[src/rtl/rf_wb_scheduler.sv]
// Register-file write-port scheduler: round-robin ALU/MEM arbitration onto a single
// registered write port, plus a destination scoreboard for RAW/WAW stalls in decode.
module rf_wb_scheduler #(
    parameter int unsigned DATA_WIDTH = 32,
    parameter int unsigned REG_COUNT  = 32,
    parameter int unsigned REG_SIZE   = $clog2(REG_COUNT)
) (
    input  logic                  clk,
    input  logic                  rst,
    input  logic                  iss_valid,
    input  logic [REG_SIZE-1:0]   iss_rd,
    output logic                  iss_ready,
    input  logic [REG_SIZE-1:0]   chk_rs1,
    input  logic [REG_SIZE-1:0]   chk_rs2,
    output logic                  chk_rs1_busy,
    output logic                  chk_rs2_busy,
    input  logic                  alu_valid,
    input  logic [REG_SIZE-1:0]   alu_rd,
    input  logic [DATA_WIDTH-1:0] alu_data,
    output logic                  alu_ready,
    input  logic                  mem_valid,
    input  logic [REG_SIZE-1:0]   mem_rd,
    input  logic [DATA_WIDTH-1:0] mem_data,
    output logic                  mem_ready,
    output logic                  rf_we,
    output logic [REG_SIZE-1:0]   rf_waddr,
    output logic [DATA_WIDTH-1:0] rf_wdata,
    output logic [REG_COUNT-1:0]  busy_vec,
    output logic                  spurious_wb
);

    typedef enum logic {
        GntAlu = 1'b0,
        GntMem = 1'b1
    } grant_e;

    logic [REG_COUNT-1:0]  busy_q, busy_d;
    grant_e                last_grant_q, last_grant_d;
    logic                  rf_we_q, rf_we_d;
    logic [REG_SIZE-1:0]   rf_waddr_q, rf_waddr_d;
    logic [DATA_WIDTH-1:0] rf_wdata_q, rf_wdata_d;

    // Contention goes to whichever side did not win last time.
    always_comb begin
        alu_ready = 1'b0;
        mem_ready = 1'b0;
        if (!rst) begin
            alu_ready = alu_valid & (~mem_valid | (last_grant_q == GntMem));
            mem_ready = mem_valid & (~alu_valid | (last_grant_q == GntAlu));
        end
    end

    assign iss_ready    = ~rst & iss_valid & ~busy_q[iss_rd];
    assign chk_rs1_busy = busy_q[chk_rs1];
    assign chk_rs2_busy = busy_q[chk_rs2];

    always_comb begin
        last_grant_d = last_grant_q;
        rf_we_d      = 1'b0;
        rf_waddr_d   = rf_waddr_q;
        rf_wdata_d   = rf_wdata_q;
        if (alu_ready) begin
            last_grant_d = GntAlu;
            rf_we_d      = (alu_rd != '0);
            rf_waddr_d   = alu_rd;
            rf_wdata_d   = alu_data;
        end else if (mem_ready) begin
            last_grant_d = GntMem;
            rf_we_d      = (mem_rd != '0);
            rf_waddr_d   = mem_rd;
            rf_wdata_d   = mem_data;
        end
    end

    // Clear before set so an issue to a non-busy register being written still marks it busy.
    always_comb begin
        busy_d = busy_q;
        if (rf_we_q) begin
            busy_d[rf_waddr_q] = 1'b0;
        end
        if (iss_ready) begin
            busy_d[iss_rd] = 1'b1;
        end
        busy_d[0] = 1'b0;
    end

    always_ff @(posedge clk) begin
        if (rst) begin
            busy_q       <= '0;
            last_grant_q <= GntMem;
            rf_we_q      <= 1'b0;
            rf_waddr_q   <= '0;
            rf_wdata_q   <= '0;
        end else begin
            busy_q       <= busy_d;
            last_grant_q <= last_grant_d;
            rf_we_q      <= rf_we_d;
            rf_waddr_q   <= rf_waddr_d;
            rf_wdata_q   <= rf_wdata_d;
        end
    end

    assign rf_we       = rf_we_q;
    assign rf_waddr    = rf_waddr_q;
    assign rf_wdata    = rf_wdata_q;
    assign busy_vec    = busy_q;
    assign spurious_wb = ~rst & rf_we_q & ~busy_q[rf_waddr_q];

endmodule
[config.mk]
export PLATFORM = ihp-sg13g2
export DESIGN_NAME = rf_wb_scheduler
export DESIGN_NICKNAME = d
export VERILOG_FILES = /design/src/rtl/rf_wb_scheduler.sv
export SDC_FILE = /design/constraint.sdc
export NUM_CORES = 1
export LEC_CHECK = 0
export ABC_AREA = 1
export BUFFER_PORTS_ARGS = -buffer_cell sg13g2_buf_4
export CAP_MARGIN = 30
export CORE_ASPECT_RATIO = 1.75
export CORE_MARGIN = 24
export CORE_UTILIZATION = 59
export CTS_BUF_LIST = sg13g2_buf_4
export CTS_CLUSTER_SIZE = 8
export DETAILED_ROUTE_END_ITERATION = 8
export PLACE_DENSITY_LB_ADDON = 0.1
export SYNTH_ARGS = -nofsm -noshare
export SYNTH_HDL_FRONTEND = slang
export SYNTH_SLANG_ARGS = --single-unit
[constraint.sdc]
create_clock -name clk -period 1.8 [get_ports clk]
set_input_delay 0 -clock clk [delete_from_list [all_inputs] [get_ports clk]]
set_output_delay 0 -clock clk [all_outputs]
set_load 0.02 [all_outputs]
==> results.md, run 1 <==
- Die span in x: ~140 um
- Proportion of power drawn by combinational gates: 0.204
- Vias per cell: around 6.9
- Number of slew-limit violations in the final report: 0
- Proportion of power drawn by flip-flops and latches: 0.588
- Psw: 897 uW
- Largest fanout on the critical path: 8
- Remaining global-route overflow: 0
- Flop-to-flop setup slack: roughly 0.0057 ns
- IO Port Bufs: 168
- Antenna violations before repair: 0
- Run status: complete, but fails checks
- Number of instances in the synthesized netlist: slightly below 700
- Syn-to-layout area delta: 45.6%
- Violations in the final reports: max-fanout violations
- Flip-flop cell with the highest count after synthesis: dfrbpq_1
- CP Data Arrival Time: just under 2 ns
- RSZ-0062 raised after global routing: yes
- Power per Cell Area: 292 nW/um^2
- Endpoint of the worst register-to-register path: rf_waddr[4]
- Clock sink total: 70
- Fraction of the cycle the final worst path needs: 0.997
- Number of cells on the worst reg-to-reg path: 8
- CP Launch Type: flop
- Reg2reg start: last_grant_q
- End point of the worst hold path: rf_wdata[9]
- Number of placement rows: between 40 and 50
- Cell-internal power: slightly below 3000 uW
- Via count of the first global-routing pass: ~6300
- Detailed placement HPWL: 22.6 mm
- Endpoint class of the critical path: flop
- Detailed Route Iter0 Violations: 885
- Number of detailed-routing iterations run before antenna repair: 5
- Startpoint of the most critical hold path: mem_data[9]
- Total count of hold-check failures in the final report: 0
- Final net count: about 1100
- Yosys warning count: 1
- Clock slew at reported path FFs: 0.05 ns
- Core footprint: approximately 15000 um^2
- Layout fillers: between 400 and 500
- Post-route clock skew: slightly above 0.007 ns
- Post-synthesis instance area: ~8900 um^2
- Count of unresolved DRC violations after routing: 0
- Final estimated routing congestion in global placement: about 0.62
- Final setup vio count: 0
- Average routed wire per standard cell: about 34 um
- Buffers from clock root to sink, at most: 2
- Number of levels in the clock H-tree: 4
- Post-route setup slack: around 0.0057 ns
- Buffer type at the clock tree root: buf_4
- Global routing usage summed across all routing layers: 0.152
- CP Data Required Time: approximately 2.0 ns
- Flip-flop and latch count after synthesis: 70
- Clock Latency Late Sink: roughly 0.3 ns
- Total via count in the routed design: ~7000
- First-pass GRT wire length: between 40 and 50 mm
- Antenna Violating Nets Remaining: 0
- Maximum number of pins on one net before global-route repair: 17
- Routed wire length: ~35 mm
- Final min period: between 1.5 and 2 ns
- Total die area: approximately 30000 um^2
- Number of well taps: 0
- Worst setup path class: reg2reg
- Cts bufs inserted: 17
- Worst setup timing slack at the placement stage: ~0.27 ns
- Number of primary I/O pins: between 150 and 200
- Slew of the pin with the lowest slew margin: 0.348 ns
- Seq/Total Area, Yosys: 0.384
- Avg Inst Size Synth: ~13 um^2
- Worst relative slew slack: 0.861
- Effective utilization at floorplan: 0.607
- TritonCTS clock tree: done
- Worst VDD drop: 8040 uV
- Power after layout: roughly 3800 uW
- Number of max-fanout violations in the final report: 1
- Switching share of power: 0.236
- P_leak: between 0.2 and 0.25 uW
- Vertical extent of the die: about 210 um
- Proportion of layout cells with a drive suffix above 1: 0.214
- Post-synth cell types: 28
- Ant. Diodes: 0
- Fraction of power consumed by the clock network: 0.208
- Worst min path class: in2reg
- Max-cap viol count: 0
- Maximum frequency from static timing analysis: about 0.56 GHz
- Number of stages on the worst hold path: 4
-- cells in the mapped netlist (2+ instances only) --
master,n,area [um^2]
o21ai_1,108,980
nand2_1,84,610
nor4_1,3,32.7
dfrbpq_1,70,3430
inv_1,49,267
nand2_2,2,21.8
and2_1,4,36.3
nor2_1,48,348
nor2b_1,6,54.4
a21o_1,33,419
buf_8,7,165
a22oi_1,17,184
nand3_1,71,644
buf_2,4,36.3
a21oi_1,111,1010
nor2_2,7,76.2
nor3_1,7,63.5
buf_4,5,72.6
buf_16,2,90.7
inv_2,3,21.8
buf_1,40,290
-- worst max path at each step --
stage | from | cells past startpoint | to
3_3_place_gp | iss_rd[1] | 14 | busy_vec[24]
2_1_floorplan | busy_vec[19] | 8 | busy_vec[3]
3_5_place_dp | iss_rd[1] | 14 | busy_vec[30]
5_1_grt | last_grant_q | 8 | rf_waddr[4]
6_report | last_grant_q | 8 | rf_waddr[4]
4_1_cts | last_grant_q | 9 | rf_wdata[1]
-- critical path, stage by stage, from the launching register on --
cell and delay, ns:
dfrbpq_1 0.20, nand2b_1 0.11, nand2_1 0.09, inv_2 0.10
nor2_1 0.29, buf_1 0.27, a21oi_1 0.09, a221oi_1 0.13
dlygate4sd3_1 0.40
-- final cells by class --
class                   count  area (um^2)  share of cell area
tie cells                  71          515              0.0396
repair buffers            290         3930               0.302
multi-input cells         505         4530               0.349
clock buffers              17          247              0.0190
clock inverters            10         54.4             0.00419
inverters                  53          299              0.0230
flip-flops and latches     70         3430               0.264
-- power groups by stage --
stage | registers [uW] | clock network [uW] | logic (uW)
CTS | 2230 | 746 | 703
floorplan | 2270 | 0 | 294
global placement | 2250 | 0 | 589
finish | 2230 | 791 | 777
detailed placement | 2250 | 0 | 608
global route | 2240 | 844 | 819
-- through the flow --
step / cells / utilization / TNS [ns] / hold WS [ns] / cell area, um^2
final: 1016 / 0.884 / 0 / 0.0341 / 13000
after global routing: 1016 / 0.884 / -0.0783 / 0.0109 / 13000
after CTS: 1012 / 0.879 / 0 / 0.000347 / 12900
after detailed placement: 925 / 0.792 / 0 / 0.202 / 11600
after global placement: 925 / 0.792 / 0 / 0.193 / 11600
after floorplan: 757 / - / 0 / 0.115 / 9430
-- per-layer routing --
layer | wire [um] | track usage | vias up
Metal1 | - | - | 2992
Metal2 | 15300 | 0.402 | 3240
Metal3 | 13300 | 0.193 | 800
Metal4 | 6260 | 0.0361 | 20
Metal5 | 162 | 0.00257 | -
-- flip-flops by register name (all words and copies together), names as in the netlist --
register and cells:
rf_wdata 32, busy_vec 31, rf_waddr 5, last_grant_q 1
rf_we 1
-- kinds of logic (layout without fill, tap and decap cells) --
| family | after synthesis | count (layout) | share of synthesized area |
|---|---|---|---|
| compound gates | 271 | 271 | 0.293 |
| simple gates | 234 | 234 | 0.214 |
| buf+inv | 111 | 370 | 0.107 |
| flops | 70 | 70 | 0.384 |
| other cells | 2 | 71 | 0.00163 |
-- layout by cell type (no fill, tap or decap), types with 7 or more instances in the layout --
master,Yosys,layout
a21o_1,33,33
a21oi_1,111,111
a22oi_1,17,17
buf_1,40,42
buf_2,4,17
buf_4,5,185
dfrbpq_1,70,70
dlygate4sd3_1,0,63
inv_1,49,59
nand2_1,84,84
nand3_1,71,71
nor2_1,48,48
nor2_2,7,7
nor3_1,7,7
o21ai_1,108,108
tiehi,1,70
-- what timing repair did --
action	CTS	global route
resized for setup	0	12
setup buffers	0	1
setup endpoints to repair	0	7
endpoints found under the hold margin	41	3
hold buffers	60	3
(Power assumes the default switching activity.)
==> inputs of run 2 (changes only) <==
--- a/config.mk
+++ b/config.mk
@@ -16,3 +16,3 @@
 export DETAILED_ROUTE_END_ITERATION = 8
-export PLACE_DENSITY_LB_ADDON = 0.1
+export PLACE_DENSITY = 0.9
 export SYNTH_ARGS = -nofsm -noshare
==> constraint.sdc (replaced) <==
create_clock -name clk -period 1.8 [get_ports clk]
set_input_delay 0.18 -clock clk [delete_from_list [all_inputs] [get_ports clk]]
set_output_delay 0.18 -clock clk [all_outputs]
set_load 0.02 [all_outputs]
==> run 2 against run 1 <==
Effect of this change: the run still ends with max-fanout violations unresolved; worst setup slack better by 0.15 ns; register-to-register slack better by 0.35 ns; clock skew about the same; critical path type is now reg2out; largest power group unchanged.
==> results.md, run 2 (synthesis gave the netlist of run 1 again) <==
- Total via count in the routed design: 6038 (-14%)
- Proportion of power drawn by combinational gates: 0.175 (-0.029)
- Most frequent standard cell in the layout excluding fill and tap cells: buf_4
- Buffers from clock root to sink, at most: 2 (unchanged)
- Detailed Route Iter0 Violations: 571 (-35%)
- Total cell area at the placement stage: 11700 um^2 (+0.33%)
- IO Port Bufs: 168 (unchanged)
- Smallest hold slack: 0.0998 ns (+0.0657 ns)
- Routed wire length: 26.7 mm (-24%)
- Number of levels in the clock H-tree: 4 (unchanged)
- Effective utilization at floorplan: 0.607 (unchanged)
- Remaining global-route overflow: 0 (unchanged)
- Worst setup timing slack at the placement stage: 0.247 ns (-0.0185 ns)
- Worst setup path class: reg2out
- TritonCTS clock tree: done
- Ant. Diodes: 0 (unchanged)
- Power per Cell Area: 298 nW/um^2 (+1.9%)
- Number of detailed-routing iterations run before antenna repair: 5 (unchanged)
- Total count of hold-check failures in the final report: 0 (unchanged)
- Run status: complete, but fails checks
- Number of well taps: 0 (unchanged)
- Max-cap viol count: 0 (unchanged)
- Post-route setup slack: 0.158 ns (+0.152 ns)
- Highest-count cells in the layout ignoring fill and taps: buf_4 (185), a21oi_1 (111), o21ai_1 (108), nand2_1 (84), nand3_1 (71)
- P_leak: 0.260 uW (+11%)
- Cts bufs inserted: 17 (unchanged)
- Worst relative slew slack: 0.862 (+0.00124)
- Final net count: 1041 (-5.5%)
- Setup total negative slack: 0 ns (unchanged)
- CP Data Arrival Time: 1.46 ns (-0.51 ns)
- Clock slew at reported path FFs: 0.04 ns (about the same)
- Clock Latency Late Sink: 0.29 ns (about the same)
- Violations in the final reports: max-fanout violations
- Number of flip-flops under the largest register name: 32 (unchanged)
- Number of max-fanout violations in the final report: 1 (unchanged)
- Buffer type at the clock tree root: buf_4
- Global routing usage summed across all routing layers: 0.122 (-0.0297)
- Cell-internal power: 2820 uW (-2.9%)
- Maximum number of pins on one net before global-route repair: 17 (unchanged)
- Average routed wire per standard cell: 28.0 um (-19%)
- Worst VDD drop: 3810 uV (-53%)
- Number of primary I/O pins: 170 (unchanged)
- Vias per cell: 6.32 (-8.9%)
- Proportion of power drawn by flip-flops and latches: 0.624 (+0.036)
- Total die area: 29700 um^2 (unchanged)
- Endpoint class of the critical path: output port
- Clock sink total: 70 (unchanged)
- Final estimated routing congestion in global placement: 0.622 (-0.40%)
- Count of unresolved DRC violations after routing: 0 (unchanged)
- Count of hold-fix buffers inserted at cts: 0 (-100%)
- Switching share of power: 0.210 (-0.0259)
- Final min period: 1.64 ns (-0.152 ns)
- Number of placement rows: 42 (unchanged)
- Core footprint: 14700 um^2 (unchanged)
- Final setup vio count: 0 (unchanged)
- Post-route clock skew: 0.00681 ns (-0.000379 ns)
- Largest fanout on the critical path: 6 (-2)
- CP Launch Type: flop
- Antenna Violating Nets Remaining: 0 (unchanged)
- CP Data Required Time: 1.62 ns (-0.36 ns)
- Die span in x: 141 um (unchanged)
- Syn-to-layout area delta: 34.3%
- First-pass GRT wire length: 39.5 mm (-19%)
- Psw: 750 uW (-16%)
- Area of all placed cells without fillers: 12000 um^2 (-7.8%)
- Vertical extent of the die: 211 um (unchanged)
- Fraction of power consumed by the clock network: 0.201 (-0.007)
- Detailed placement HPWL: 22.8 mm (+1.0%)
- Maximum frequency from static timing analysis: 0.609 GHz (+9.3%)
- Fraction of the cycle the final worst path needs: 0.912 (-0.0844)
- Antenna violations before repair: 0 (unchanged)
- Slew of the pin with the lowest slew margin: 0.345 ns (-0.00311 ns)
- Proportion of layout cells with a drive suffix above 1: 0.219 (+0.00527)
- Number of slew-limit violations in the final report: 0 (unchanged)
- Worst min path class: in2reg
- RSZ-0062 raised after global routing: no
- Via count of the first global-routing pass: 5510 (-12%)
==> run 2: cell types whose count changed in the layout (fill, tap and decap cells not counted) <==
cell / delta
dfrbpq_2: +2
buf_8: +1
buf_1: +13
inv_2: +1
dfrbpq_1: -2
inv_1: -1
dlygate4sd3_1: -63
buf_2: -12
==> run 2: layout make-up <==
class / count / area, um^2
Multi-Input combinational cell: 505 / 4530
Tie cell: 71 / 515
Sequential cell: 70 / 3430
Inverter: 53 / 301
Timing Repair Buffer: 229 / 2910
Clock inverter: 10 / 54.4
Fill cell: 614 / 2720
Clock buffer: 17 / 247
==> run 2: metal layers <==
metal | GRT usage | share of wire | vias to the layer above | wire length, um
Metal1 | - | - | 2878 | -
Metal2 | 0.318 | 0.47 | 2660 | 12500
Metal3 | 0.168 | 0.40 | 496 | 10700
Metal4 | 0.0214 | 0.13 | 4 | 3510
Metal5 | 0 | 0.00030 | - | 8
==> run 2: power by group through the flow <==
stage,clock network (uW),logic (uW),registers (uW)
after floorplan,0,294,2270
after global placement,0,595,2250
after detailed placement,0,613,2250
after CTS,730,616,2230
after global routing,787,674,2230
final,719,626,2230
==> run 2: critical path: stages (launching register included) <==
cell and delay [ns]:
dfrbpq_2 0.22, nand2_1 0.05, inv_1 0.09, buf_1 0.13, nand2_1 0.05, nand3_1 0.08, and2_1 0.09, nor4_1 0.14
nand2_1 0.07, nor2b_1 0.11, buf_4 0.14
==> run 2: final timing paths <==
path	from	to	slack, ns	cells past startpoint
max	rf_waddr[1]	spurious_wb	0.16	10
min	mem_rd[4]	rf_waddr[4]	0.1	3
max reg2reg	last_grant_q	rf_wdata[8]	0.36	8
min reg2reg	rf_wdata[7]	rf_wdata[7]	0.31	2
==> run 2: repair_timing <==
item | CTS | global route
setup buffers | 0 | 0
resized for setup | 0 | 3
setup endpoints to repair | 0 | 1
==> run 2: per-stage QoR <==
stage	cells	total power (uW)	util
2_1_floorplan	757	2570	-
3_3_place_gp	928	2840	0.794
3_5_place_dp	928	2860	0.794
4_1_cts	955	3570	0.815
5_1_grt	955	3690	0.815
6_report	955	3570	0.815
==> inputs of run 3 (changes only) <==
Settings changed: REMOVE_ABC_BUFFERS from default to 1.
==> run 3 against run 2 <==
Effect of this change: the flow still finishes with violations (max-fanout violations); final cell count rose by 0.42%; sequential share of layout area fell by 0.052 points; power rose by 0.38%; global-route usage rose by 0.42 points; largest power group unchanged.
==> results.md, run 3 (synthesis gave the netlist of run 1 again) <==
- Power after layout: 3580 uW (+0.38%)
- Number of cells in the design after placement: 932 (+0.43%)
- RSZ-0062 raised after global routing: no
- Worst min path class: in2reg
- Critical path's slowest cell: dfrbpq_2
- Proportion of power drawn by flip-flops and latches: 0.621 (-0.003)
- Maximum number of pins on one net before global-route repair: 17 (unchanged)
- Total cell area at the placement stage: 11700 um^2 (+0.11%)
- CP Launch Type: flop
- Syn-to-layout area delta: 34.5%
- Final setup vio count: 0 (unchanged)
- Number of primary I/O pins: 170 (unchanged)
- Max-cap viol count: 0 (unchanged)
- Worst relative slew slack: 0.864 (+0.00120)
- Fraction of the cycle the final worst path needs: 0.917 (+0.00452)
- Effective utilization at floorplan: 0.607 (unchanged)
- Register area: 3430 um^2 (unchanged)
- Final net count: 1045 (+0.38%)
- Switching share of power: 0.213 (+0.00283)
- CP Data Arrival Time: 1.47 ns (about the same)
- Total die area: 29700 um^2 (unchanged)
- Total count of hold-check failures in the final report: 0 (unchanged)
- Cell-internal power: 2820 uW (about the same)
- Buffers from clock root to sink, at most: 2 (unchanged)
- Clock Latency Late Sink: 0.28 ns (about the same)
- Highest-count cells in the layout ignoring fill and taps: buf_4 (187), a21oi_1 (111), o21ai_1 (108), nand2_1 (84), nand3_1 (71)
- Clock slew at reported path FFs: 0.04 ns (about the same)
- Final estimated routing congestion in global placement: 0.612 (-1.5%)
- Number of slew-limit violations in the final report: 0 (unchanged)
- Global routing usage summed across all routing layers: 0.126 (+0.00420)
- Maximum single-stage delay on the critical path: 0.22 ns (about the same)
- Detailed placement HPWL: 23.1 mm (+1.4%)
- Antenna violations before repair: 0 (unchanged)
- Via count of the first global-routing pass: 5466 (-0.80%)
- Layout fillers: 622 (+1.3%)
- Psw: 763 uW (+1.7%)
- Average routed wire per standard cell: 28.5 um (+2.1%)
- Largest fanout on the critical path: 8 (+2)
- Detailed Route Iter0 Violations: 665 (+16%)
- Number of levels in the clock H-tree: 4 (unchanged)
- CP Data Required Time: 1.62 ns (about the same)
- Post-route clock skew: 0.00513 ns (-0.00168 ns)
- Run status: complete, but fails checks
- TritonCTS clock tree: done
- Slew of the pin with the lowest slew margin: 0.342 ns (-0.00300 ns)
- Smallest hold slack: 0.0942 ns (-0.00560 ns)
- Endpoint class of the critical path: output port
- Power per Cell Area: 298 nW/um^2 (+0.20%)
- Vias per cell: 6.40 (+1.1%)
- Maximum frequency from static timing analysis: 0.606 GHz (-0.49%)
- Critical path's most frequent cell: nand2_1
- Proportion of layout cells with a drive suffix above 1: 0.216 (-0.00300)
- Number of placement rows: 42 (unchanged)
- Remaining global-route overflow: 0 (unchanged)
- Routed wire length: 27.4 mm (+2.5%)
- IO Port Bufs: 168 (unchanged)
- Number of detailed-routing iterations run before antenna repair: 5 (unchanged)
- Post-Layout Cell Count: 959 (+0.42%)
- Setup Buffers After CTS: 0 (unchanged)
- Proportion of power drawn by combinational gates: 0.175 (about the same)
- Number of well taps: 0 (unchanged)
- Area of all placed cells without fillers: 12000 um^2 (+0.18%)
- Worst VDD drop: 4810 uV (+26%)
- Most frequent standard cell in the layout excluding fill and tap cells: buf_4
- Violations in the final reports: max-fanout violations
- Number of max-fanout violations in the final report: 1 (unchanged)
- Number of flip-flops under the largest register name: 32 (unchanged)
- Post-route setup slack: 0.150 ns (-0.00813 ns)
- Vertical extent of the die: 211 um (unchanged)
- Ant. Diodes: 0 (unchanged)
- Antenna Violating Nets Remaining: 0 (unchanged)
- Buffer type at the clock tree root: buf_4
- Footprint of the multi-input gates: 4530 um^2 (unchanged)
- Worst setup path class: reg2out
- Count of unresolved DRC violations after routing: 0 (unchanged)
- Worst setup timing slack at the placement stage: 0.244 ns (-0.00362 ns)
- Core footprint: 14700 um^2 (unchanged)
- First-pass GRT wire length: 40.9 mm (+3.4%)
- Clock sink total: 70 (unchanged)
- Fraction of power consumed by the clock network: 0.204 (+0.003)
- Cts bufs inserted: 17 (unchanged)
- Critical path cell sequence: nand2_1 -> inv_1 -> buf_2 -> nand2_1 -> nand3_1 -> and2_1 -> nor4_1 -> nand2_1 -> nor2b_1 -> buf_4
- Final min period: 1.65 ns (+0.00813 ns)
- Count of hold-fix buffers inserted at cts: 0 (unchanged)
- Total via count in the routed design: 6133 (+1.6%)
- Die span in x: 141 um (unchanged)
- P_leak: 0.259 uW (-0.39%)
run 3: changes by cell type in the layout (fill, tap and decap cells not counted):
cell,previous run,this run
buf_4,185,187
buf_1,55,60
buf_2,5,3
inv_2,4,3
buf_8,1,0
inv_1,58,59
run 3: layer usage:
| metal | track usage | wire [um] | up-vias | share of wire |
|---|---|---|---|---|
| Metal3 | 0.174 | 11300 | 515 | 0.41 |
| Metal1 | - | - | 2883 | - |
| Metal2 | 0.325 | 12000 | 2718 | 0.44 |
| Metal4 | 0.0245 | 3990 | 17 | 0.15 |
| Metal5 | 0 | 55 | - | 0.0020 |
run 3: power by group through the flow:
| stage | registers [uW] | logic (uW) | clock network [uW] |
|---|---|---|---|
| after floorplan | 2280 | 223 | 0 |
| after global placement | 2250 | 595 | 0 |
| after detailed placement | 2250 | 612 | 0 |
| after CTS | 2230 | 614 | 741 |
| after global routing | 2230 | 678 | 807 |
| final | 2230 | 626 | 732 |
run 3: metrics by stage:
stage / setup TNS (ns) / util
after floorplan: -17.60 / -
after global placement: 0 / 0.795
after detailed placement: 0 / 0.795
after CTS: 0 / 0.816
after global routing: 0 / 0.817
final: 0 / 0.817
run 3: timing repair:
item	in CTS	in global routing
gates resized for setup	0	6
endpoints found under the setup margin	0	1
endpoints found under the hold margin	0	0
run 3: area by class of cell:
cell class                 instances  area share
clock buffer                      17      0.0205
clock inverter                    10     0.00453
inverter                          53      0.0249
multi-input combinational        505       0.377
sequential                        70       0.286
tie                               71      0.0429
timing repair buffer             233       0.244
run 3: final timing paths:
path,start,to,slack (ns),cells after the start
hold reg to reg,rf_wdata[5],rf_wdata[5],0.31,2
setup / recovery,rf_waddr[1],spurious_wb,0.15,10
setup reg to reg,last_grant_q,rf_wdata[13],0.31,8
hold / removal,mem_valid,last_grant_q,0.09,3
run 3: critical path, delay by kind of cell (launching register included):
kind,cells,cell delay [ns]
AND/OR/NAND/NOR,7,0.66
flip-flops,1,0.22
buffers and inverters,3,0.29
